### src/rtl/pr_pp_fwd_if.sv
// rtl/pr_pp_fwd_if.sv - stream and partition-buffer port bundle for pr_pp_fwd
// master drives the edge/update streams and buffer read side; slave is the pipeline.
interface pr_pp_fwd_if #(
  parameter int URAM_DATA_W = 32,
  parameter int DEST_W      = 32,
  parameter int EDGE_W      = 64,
  parameter int PAR_SIZE_W  = 10,
  parameter int CNT_W       = 16
);
  logic [1:0]                  control;
  logic [URAM_DATA_W-1:0]      buffer_Din;
  logic                        buffer_Din_valid;
  logic [URAM_DATA_W+DEST_W-1:0] Update_input_word;
  logic                        Update_input_valid;
  logic [URAM_DATA_W-1:0]      source_outcome;
  logic [EDGE_W-1:0]           Edge_input_word;
  logic                        Edge_input_valid;
  logic [URAM_DATA_W-1:0]      buffer_Dout;
  logic [PAR_SIZE_W-1:0]       buffer_Dout_Addr;
  logic                        buffer_Dout_valid;
  logic [URAM_DATA_W+DEST_W-1:0] output_word;
  logic                        output_valid;
  logic                        par_active;
  logic [CNT_W-1:0]            upd_count;

  modport slave (
    input  control, buffer_Din, buffer_Din_valid, Update_input_word, Update_input_valid,
           source_outcome, Edge_input_word, Edge_input_valid,
    output buffer_Dout, buffer_Dout_Addr, buffer_Dout_valid, output_word, output_valid,
           par_active, upd_count
  );

  modport master (
    output control, buffer_Din, buffer_Din_valid, Update_input_word, Update_input_valid,
           source_outcome, Edge_input_word, Edge_input_valid,
    input  buffer_Dout, buffer_Dout_Addr, buffer_Dout_valid, output_word, output_valid,
           par_active, upd_count
  );
endinterface

### src/rtl/pr_pp_fwd.sv
// rtl/pr_pp_fwd.sv - PageRank scatter/gather pipeline with gather read-after-write forwarding
// Define PR_PP_FWD_EN to build the forwarding network and post-commit write history.
module pr_pp_fwd #(
  parameter int PIPE_DEPTH  = 5,
  parameter int URAM_DATA_W = 32,
  parameter int DEST_W      = 32,
  parameter int EDGE_W      = 64,
  parameter int PAR_SIZE_W  = 10,
  parameter int FWD_DEPTH   = 2,
  parameter int CNT_W       = 16
) (
  input  logic          clk,
  input  logic          rst_n,
  pr_pp_fwd_if.slave    bus
);
  localparam int UW = URAM_DATA_W + DEST_W;

  // S0: registered input stage
  logic                   e_v_q;
  logic [EDGE_W-1:0]      e_word_q;
  logic                   u_v_q;
  logic [UW-1:0]          u_word_q;
  logic [URAM_DATA_W-1:0] src_q;

  always_ff @(posedge clk or negedge rst_n) begin
    if (!rst_n) begin
      e_v_q    <= 1'b0;
      e_word_q <= '0;
      u_v_q    <= 1'b0;
      u_word_q <= '0;
      src_q    <= '0;
    end else begin
      e_v_q    <= bus.Edge_input_valid;
      e_word_q <= bus.Edge_input_word;
      u_v_q    <= bus.Update_input_valid;
      u_word_q <= bus.Update_input_word;
      src_q    <= bus.source_outcome;
    end
  end

  logic [DEST_W-1:0]      e_dest;
  logic [DEST_W-1:0]      u_dest;
  logic [URAM_DATA_W-1:0] u_val;
  logic [PAR_SIZE_W-1:0]  s0_addr;
  logic                   sc_acc;
  logic                   ga_acc;

  assign e_dest  = e_word_q[EDGE_W-1 -: DEST_W];
  assign u_dest  = u_word_q[DEST_W-1:0];
  assign u_val   = u_word_q[UW-1 -: URAM_DATA_W];
  assign s0_addr = u_dest[PAR_SIZE_W-1:0];
  assign sc_acc  = e_v_q & bus.buffer_Din_valid & (bus.control == 2'd1);
  assign ga_acc  = u_v_q & bus.buffer_Din_valid & (bus.control == 2'd2);

  // Stages 1..PIPE_DEPTH; st_g marks a gather item so mode survives control changes
  logic [PIPE_DEPTH:1]    st_v_q,  st_v_d;
  logic [PIPE_DEPTH:1]    st_g_q,  st_g_d;
  logic [URAM_DATA_W-1:0] st_val_q  [1:PIPE_DEPTH];
  logic [URAM_DATA_W-1:0] st_val_d  [1:PIPE_DEPTH];
  logic [DEST_W-1:0]      st_dest_q [1:PIPE_DEPTH];
  logic [DEST_W-1:0]      st_dest_d [1:PIPE_DEPTH];

  logic [URAM_DATA_W-1:0] operand;

`ifdef PR_PP_FWD_EN
  logic [FWD_DEPTH:1]     h_v_q;
  logic [PAR_SIZE_W-1:0]  h_addr_q [1:FWD_DEPTH];
  logic [URAM_DATA_W-1:0] h_val_q  [1:FWD_DEPTH];

  always_ff @(posedge clk or negedge rst_n) begin
    if (!rst_n) begin
      h_v_q <= '0;
      for (int i = 1; i <= FWD_DEPTH; i++) begin
        h_addr_q[i] <= '0;
        h_val_q[i]  <= '0;
      end
    end else begin
      h_v_q[1]    <= st_v_q[PIPE_DEPTH] & st_g_q[PIPE_DEPTH];
      h_addr_q[1] <= st_dest_q[PIPE_DEPTH][PAR_SIZE_W-1:0];
      h_val_q[1]  <= st_val_q[PIPE_DEPTH];
      for (int i = 2; i <= FWD_DEPTH; i++) begin
        h_v_q[i]    <= h_v_q[i-1];
        h_addr_q[i] <= h_addr_q[i-1];
        h_val_q[i]  <= h_val_q[i-1];
      end
    end
  end

  // Oldest candidates are applied first so the youngest match overrides them.
  always_comb begin
    operand = bus.buffer_Din;
    for (int i = FWD_DEPTH; i >= 1; i--) begin
      if (h_v_q[i] && (h_addr_q[i] == s0_addr)) operand = h_val_q[i];
    end
    for (int j = PIPE_DEPTH; j >= 1; j--) begin
      if (st_v_q[j] && st_g_q[j] && (st_dest_q[j][PAR_SIZE_W-1:0] == s0_addr))
        operand = st_val_q[j];
    end
  end
`else
  assign operand = bus.buffer_Din;
`endif

  always_comb begin
    st_v_d    = st_v_q;
    st_g_d    = st_g_q;
    st_val_d  = st_val_q;
    st_dest_d = st_dest_q;
    st_v_d[1] = sc_acc | ga_acc;
    if (sc_acc) begin
      st_g_d[1]    = 1'b0;
      st_val_d[1]  = src_q * bus.buffer_Din;
      st_dest_d[1] = e_dest;
    end else if (ga_acc) begin
      st_g_d[1]    = 1'b1;
      st_val_d[1]  = u_val + operand;
      st_dest_d[1] = u_dest;
    end
    // Bubbles advance their valid only; data registers keep their last item.
    for (int j = 2; j <= PIPE_DEPTH; j++) begin
      st_v_d[j] = st_v_q[j-1];
      if (st_v_q[j-1]) begin
        st_g_d[j]    = st_g_q[j-1];
        st_val_d[j]  = st_val_q[j-1];
        st_dest_d[j] = st_dest_q[j-1];
      end
    end
  end

  always_ff @(posedge clk or negedge rst_n) begin
    if (!rst_n) begin
      st_v_q <= '0;
      st_g_q <= '0;
      for (int j = 1; j <= PIPE_DEPTH; j++) begin
        st_val_q[j]  <= '0;
        st_dest_q[j] <= '0;
      end
    end else begin
      st_v_q    <= st_v_d;
      st_g_q    <= st_g_d;
      st_val_q  <= st_val_d;
      st_dest_q <= st_dest_d;
    end
  end

  logic [CNT_W-1:0] cnt_q, cnt_d;

  always_comb begin
    cnt_d = cnt_q;
    if (bus.control == 2'd0)
      cnt_d = '0;
    else if (ga_acc && (cnt_q != {CNT_W{1'b1}}))
      cnt_d = cnt_q + CNT_W'(1);
  end

  always_ff @(posedge clk or negedge rst_n) begin
    if (!rst_n) cnt_q <= '0;
    else        cnt_q <= cnt_d;
  end

  assign bus.output_word       = {st_val_q[PIPE_DEPTH], st_dest_q[PIPE_DEPTH]};
  assign bus.output_valid      = st_v_q[PIPE_DEPTH] & ~st_g_q[PIPE_DEPTH];
  assign bus.buffer_Dout       = st_val_q[PIPE_DEPTH];
  assign bus.buffer_Dout_Addr  = st_dest_q[PIPE_DEPTH][PAR_SIZE_W-1:0];
  assign bus.buffer_Dout_valid = st_v_q[PIPE_DEPTH] & st_g_q[PIPE_DEPTH];
  assign bus.par_active        = sc_acc | ga_acc | (|st_v_q);
  assign bus.upd_count         = cnt_q;
endmodule

### src/flat_wrapper.sv
// flat-port wrapper written by rule: the top's interface ports become plain ports
module pr_pp_fwd_flat 
#(
  parameter int PIPE_DEPTH  = 5,
  parameter int URAM_DATA_W = 32,
  parameter int DEST_W      = 32,
  parameter int EDGE_W      = 64,
  parameter int PAR_SIZE_W  = 10,
  parameter int FWD_DEPTH   = 2,
  parameter int CNT_W       = 16
)
  (clk, rst_n, bus_control, bus_buffer_Din, bus_buffer_Din_valid, bus_Update_input_word, bus_Update_input_valid, bus_source_outcome, bus_Edge_input_word, bus_Edge_input_valid, bus_buffer_Dout, bus_buffer_Dout_Addr, bus_buffer_Dout_valid, bus_output_word, bus_output_valid, bus_par_active, bus_upd_count);
  pr_pp_fwd_if #(.URAM_DATA_W(URAM_DATA_W), .DEST_W(DEST_W), .EDGE_W(EDGE_W), .PAR_SIZE_W(PAR_SIZE_W), .CNT_W(CNT_W)) bus_i ();
  input  logic clk;
  input  logic rst_n;
  input wire logic [$bits(bus_i.control)-1:0] bus_control;
  input wire logic [$bits(bus_i.buffer_Din)-1:0] bus_buffer_Din;
  input wire logic [$bits(bus_i.buffer_Din_valid)-1:0] bus_buffer_Din_valid;
  input wire logic [$bits(bus_i.Update_input_word)-1:0] bus_Update_input_word;
  input wire logic [$bits(bus_i.Update_input_valid)-1:0] bus_Update_input_valid;
  input wire logic [$bits(bus_i.source_outcome)-1:0] bus_source_outcome;
  input wire logic [$bits(bus_i.Edge_input_word)-1:0] bus_Edge_input_word;
  input wire logic [$bits(bus_i.Edge_input_valid)-1:0] bus_Edge_input_valid;
  output wire logic [$bits(bus_i.buffer_Dout)-1:0] bus_buffer_Dout;
  output wire logic [$bits(bus_i.buffer_Dout_Addr)-1:0] bus_buffer_Dout_Addr;
  output wire logic [$bits(bus_i.buffer_Dout_valid)-1:0] bus_buffer_Dout_valid;
  output wire logic [$bits(bus_i.output_word)-1:0] bus_output_word;
  output wire logic [$bits(bus_i.output_valid)-1:0] bus_output_valid;
  output wire logic [$bits(bus_i.par_active)-1:0] bus_par_active;
  output wire logic [$bits(bus_i.upd_count)-1:0] bus_upd_count;
  assign bus_i.control = bus_control;
  assign bus_i.buffer_Din = bus_buffer_Din;
  assign bus_i.buffer_Din_valid = bus_buffer_Din_valid;
  assign bus_i.Update_input_word = bus_Update_input_word;
  assign bus_i.Update_input_valid = bus_Update_input_valid;
  assign bus_i.source_outcome = bus_source_outcome;
  assign bus_i.Edge_input_word = bus_Edge_input_word;
  assign bus_i.Edge_input_valid = bus_Edge_input_valid;
  assign bus_buffer_Dout = bus_i.buffer_Dout;
  assign bus_buffer_Dout_Addr = bus_i.buffer_Dout_Addr;
  assign bus_buffer_Dout_valid = bus_i.buffer_Dout_valid;
  assign bus_output_word = bus_i.output_word;
  assign bus_output_valid = bus_i.output_valid;
  assign bus_par_active = bus_i.par_active;
  assign bus_upd_count = bus_i.upd_count;
  pr_pp_fwd #(.PIPE_DEPTH(PIPE_DEPTH), .URAM_DATA_W(URAM_DATA_W), .DEST_W(DEST_W), .EDGE_W(EDGE_W), .PAR_SIZE_W(PAR_SIZE_W), .FWD_DEPTH(FWD_DEPTH), .CNT_W(CNT_W)) u_core (.clk(clk), .rst_n(rst_n), .bus(bus_i));
endmodule
### config.mk
export PLATFORM = ihp-sg13g2
export DESIGN_NAME = pr_pp_fwd_flat
export DESIGN_NICKNAME = d
export VERILOG_FILES = /design/src/rtl/pr_pp_fwd_if.sv /design/src/rtl/pr_pp_fwd.sv /design/src/flat_wrapper.sv
export SDC_FILE = /design/constraint.sdc
export NUM_CORES = 2
export LEC_CHECK = 0
export BUFFER_PORTS_ARGS = -buffer_cell sg13g2_buf_2
export CAP_MARGIN = 20
export CELL_PAD_IN_SITES_DETAIL_PLACEMENT = 1
export CELL_PAD_IN_SITES_GLOBAL_PLACEMENT = 1
export CORE_MARGIN = 25
export CORE_UTILIZATION = 35
export CTS_CLUSTER_DIAMETER = 40
export DETAILED_ROUTE_END_ITERATION = 8
export HOLD_SLACK_MARGIN = 0.03
export PLACE_DENSITY = 0.68
export SYNTH_ARGS = -nofsm -noshare
export SYNTH_HDL_FRONTEND = slang
export SYNTH_SLANG_ARGS = --single-unit
### constraint.sdc
create_clock -name clk -period 4.7 [get_ports clk]
set_input_delay 0.47 -clock clk [delete_from_list [all_inputs] [get_ports clk]]
set_output_delay 0.47 -clock clk [all_outputs]
set_load 0.02 [all_outputs]
Word-level counts from Yosys, hierarchy flattened
Cells that the tools add are included.

storage, ports and cells
  logic and storage cells = 50
  bits in registers = 508

cells by class
  reductions and logical operators = 5
  bitwise gates (word level) = 9
  muxes and demuxes = 8
  $mul = 1
  eq/ne operators = 3
  add/subtract/negate cells = 2

operator list
  cell                                                             number
  32-bit two-way mux                                               4
  32-bit adder                                                     1
  32-bit by 32-bit multiplier with 32-bit output                   1
  16-bit two-way mux                                               2
  16-bit by 1-bit adder with 16-bit output, second input constant  1
  16-bit inequality test, second input constant                    1
  1-bit bitwise AND                                                6
  5-bit OR reduction                                               1
  2-bit nonzero test                                               2
  2-bit by 1-bit == test with 1-bit output, second input constant  1
  2-bit == test, second input constant                             1
  2-bit zero test                                                  1
  1-bit two-way mux                                                2
  1-bit OR                                                         2
  1-bit logical AND                                                1
  1-bit inverter                                                   1

Logic depth before layout (Yosys ltp)
  word-level depth = 5
  depth in mapped cells = 40
  mapped depth without buffers = 28

Least setup slack after synthesis
No wires, ideal clock.

  kind = input -> register
  start point = in bus_buffer_Din[9]
  end point = reg u_core.st_val_q[158] (netlist bit)
  stages on the path = 34
  setup time = 0.139 ns
  arrival = 4.520 ns
  required time = 4.561 ns
  path slack = 0.041 ns
  cell sequence = buf_8 > nand2_1 > xor2_1 > xor2_1 > xnor2_1 > mux2_1 > nor4_1 > a21o_1 > a221oi_1 > buf_2 > or3_1 > and2_1 > buf_1 > or4_1 > a21oi_1 > nor2_1 > nor4_2 > a221oi_1 > nor4_2 > a21oi_2 > o21ai_1 > buf_2 > a21o_1 > a221oi_1 > a21oi_2 > o21ai_1 > o21ai_1 > buf_4 > nor2_2 > buf_8 > o21ai_1 > nand4_1 > xnor2_1 > a221oi_1

on the way
  word-level cells in the longest chain between the ends = 3
  elaborated cells between the ends (all ways) = 4

ends and longest elaborated chain
  item                                                                                    line                text
  from (decl)                                                                             flat_wrapper.sv:17  input wire logic [$bits(bus_i.buffer_Din)-1:0] bus_buffer_Din;
  branches (longest 2 deep; another with 32-bit by 32-bit multiplier with 32-bit output)  --
  32-bit two-way mux (*)                                                                  pr_pp_fwd.sv:110    if (sc_acc) begin
  to (signal assigned)                                                                    pr_pp_fwd.sv:141    st_val_q <= st_val_d;
  to (decl)                                                                               pr_pp_fwd.sv:58     logic [URAM_DATA_W-1:0] st_val_q [1:PIPE_DEPTH];

Mark *: on every way between the ends. The select of a mux whose other input is x is not followed.
A chain may end at the register's enable or synchronous reset.

Final worst setup path
  start point = in bus_buffer_Din[4]
  end point = reg u_core.st_val_q[158] (netlist bit)

The elaborated chain is that of the path after synthesis.

==> impl_metrics.toml <==
[global_route]
overflow = 0
grtUsageTotal_pct = 9.19
first_global_vias = 40900
antenna_found_initial = 0
grt_pass1_wl_um = 289000
grt_max_degree = 17

[sta]
hold_viol = 0
fanout_violations = 1
rsz0062_at_grt = "yes"
finalSetupViolations = 4
tightest_slew_ns = 0.738
max_freq_ghz = 0.200
fin_ws_ns = -0.295
slew_headroom_pct = 70.6
tns_ns = -0.839
finClkSkew_ns = 0.0198
final.min_clock_period_ns = 5.00
finalMaxSlewViolations = 0
min_period_over_period_pct = 106

[cells_and_area]
utilization_pct = 43.3
diodes = 0
fillCellCount = 15200
fin_area_um2 = 91100
area_delta_synth_final_pct = 22.5
drive_gt1_share_pct = 11.0
nets = 6880

[synth]
yosys-top-cells-count = "842 x nand2_1, 753 x xnor2_1, 476 x dfrbpq_1, 438 x o21ai_1, 402 x buf_1"
netlist_instances = 5269
avgSynthCellArea_um2 = 14.1
yosysMostFrequentCell = "nand2_1"
synth_area_um2 = 74400
yosysTopAreaCellShare_pct = 31.4
seq_area_frac_synth_pct = 31.4
ys.flop_type = "dfrbpq_1"
yosys.area.top_type = "dfrbpq_1"
synth_area_leaders = "dfrbpq_1 31%, xnor2_1 15%, nand2_1 8.2%"
syn_nets = 5468
ys_seq_elements = 476
yosysWarnings = 1
synth_cell_types = 35

[die]
initial_core_util_pct = 35.3
core_area_um2 = 211000
taps = 0
die_x_um = 511
rows = 121
fp.dieArea_um2 = 261000
die_y_um = 511
io_pins = 324

[route]
vias = 38900
wl_metal3_um = 84800
vias_per_cell = 5.77
wl_metal4_um = 4150
wl_um = 189000
wire_per_inst_um = 28.0
drt-initial-drc-count = 1856
highest_layer = "Metal5"
ant_nets = 0
wl_metal2_um = 100000
drc = 0
drtPass1Iterations = 8

[clock_tree]
htreeDepth = 4
clkTransAtPathRegs_ns = 0.02
cts_root_buf = "buf_16"
cts_buffers = 101
clk_latency_ns = 0.36
cts_sinks = 476
tritoncts = "built"
clock_path_buffers = 3
cts_hold_buf = 0

[worst_setup_path]
path_class = "in -> reg"
cp.arrival_ns = 5.21
max_stage_delay_ns = 0.25
worstSetupStartpointType = "input port"
critPathCaptureType = "flip-flop"
critPathRequiredTime_ns = 4.92
cpMaxStageDelayCell = "or3_1"
crit_top_cell = "o21ai_1"
critPathMaxFanout = 8

[run]
maxCapViolCount = 0

[hold_path]
hold_path_class = "in -> reg"

[placed_design]
dpl.hpwl_um = 157000
dpl_cell_area_um2 = 84000
place.gp.congestion = 0.517
preCtsSetupSlack_ns = -0.571
portBuffers = 291

[outcome]
violations = "max-fanout violations, negative setup slack"
status = "finished, violations left"
[critical path: cells and delay by family]
family / cells / cell delay, ns
buffers and inverters: 6 / 0.74
multiplexers: 1 / 0.20
AO/OA/AOI/OAI: 14 / 1.78
XOR/XNOR: 7 / 1.14
AND/OR/NAND/NOR: 6 / 0.90
[flip-flops by register name, summed over array words and instances (netlist names)]
register / cells
u_core.bus.buffer_Dout: 32
u_core.bus.buffer_Dout_Addr: 10
u_core.bus.output_word: 22
u_core.bus.upd_count: 16
u_core.e_v_q: 1
u_core.e_word_q: 32
u_core.src_q: 32
u_core.st_dest_q: 128
u_core.st_g_q: 5
u_core.st_v_q: 5
u_core.st_val_q: 128
u_core.u_v_q: 1
u_core.u_word_q: 64
[through the flow]
| stage | cells | hold slack (ns) |
|---|---|---|
| 2_1_floorplan | 5269 | 0.191 |
| 3_3_place_gp | 6492 | 0.260 |
| 3_5_place_dp | 6492 | 0.262 |
| 4_1_cts | 6726 | 0.0343 |
| 5_1_grt | 6748 | 0.0321 |
| 6_report | 6748 | 0.202 |
[kinds of logic (layout without fill, tap and decap cells)]
family | Yosys count | after routing | synth area share, %
simple gates | 1923 | 1923 | 21.5
xor+xnor | 1006 | 1006 | 19.6
compound gates | 924 | 924 | 12.4
buf+inv | 654 | 2133 | 8.18
flops | 476 | 476 | 31.4
mux | 286 | 286 | 6.98
[worst paths after layout]
kind	start	endpoint	slack, ns	cells after the start
min in group asynchronous	rst_n	u_core.bus.output_word[27]$_DFFE_PN0P_	0.37	1
worst min-delay path	bus_Edge_input_word[34]	u_core.e_word_q[34]$_DFF_PN0_	0.20	1
worst min register to register	u_core.e_word_q[55]$_DFF_PN0_	u_core.st_dest_q[151]$_DFFE_PN0P_	0.27	2
worst max register to register	u_core.src_q[5]$_DFF_PN0_	u_core.st_val_q[158]$_DFFE_PN0P_	-0.26	34
worst max-delay path	bus_buffer_Din[4]	u_core.st_val_q[158]$_DFFE_PN0P_	-0.30	34
max in group asynchronous	rst_n	u_core.bus.buffer_Dout[25]$_DFFE_PN0P_	2.93	7
[cell type report]
cell class / instances / area, um^2 / area share (%)
Sequential cell: 476 / 23300 / 25.6
Clock buffer: 134 / 5860 / 6.43
Clock inverter: 36 / 263 / 0.289
Timing Repair Buffer: 1870 / 16000 / 17.6
Inverter: 93 / 506 / 0.556
Multi-Input combinational cell: 4139 / 45100 / 49.5
[routing by layer]
| layer | GRT usage [%] | vias to the layer above |
|---|---|---|
| Metal1 | - | 20600 |
| Metal2 | 22.3 | 17700 |
| Metal3 | 15.0 | 596 |
| Metal4 | 0.0809 | 2 |
| Metal5 | 0 | - |
[cells in the final DEF, fill, tap and decap left out, types with 85 or more instances in the layout]
cell      instances
buf_8            89
and2_1          179
mux2_1          285
xnor2_1         753
xor2_1          253
buf_1          1341
nand4_1          89
buf_16          130
o21ai_1         438
nand2_1         835
a21oi_1         252
inv_1           108
dfrbpq_1        469
buf_2           420
a22oi_1          85
nor2_1          332
or2_1           119
[timing repair]
item / in CTS / in global routing
endpoints found under the setup margin: 3 / 11
setup buffers: 64 / 48
gates resized for setup: 24 / 27
pin swaps: 48 / 63
hold endpoints to repair: 0 / 0
Power is not shown: default switching activity piles up to over one toggle a cycle in this logic, so the estimate is an artifact.
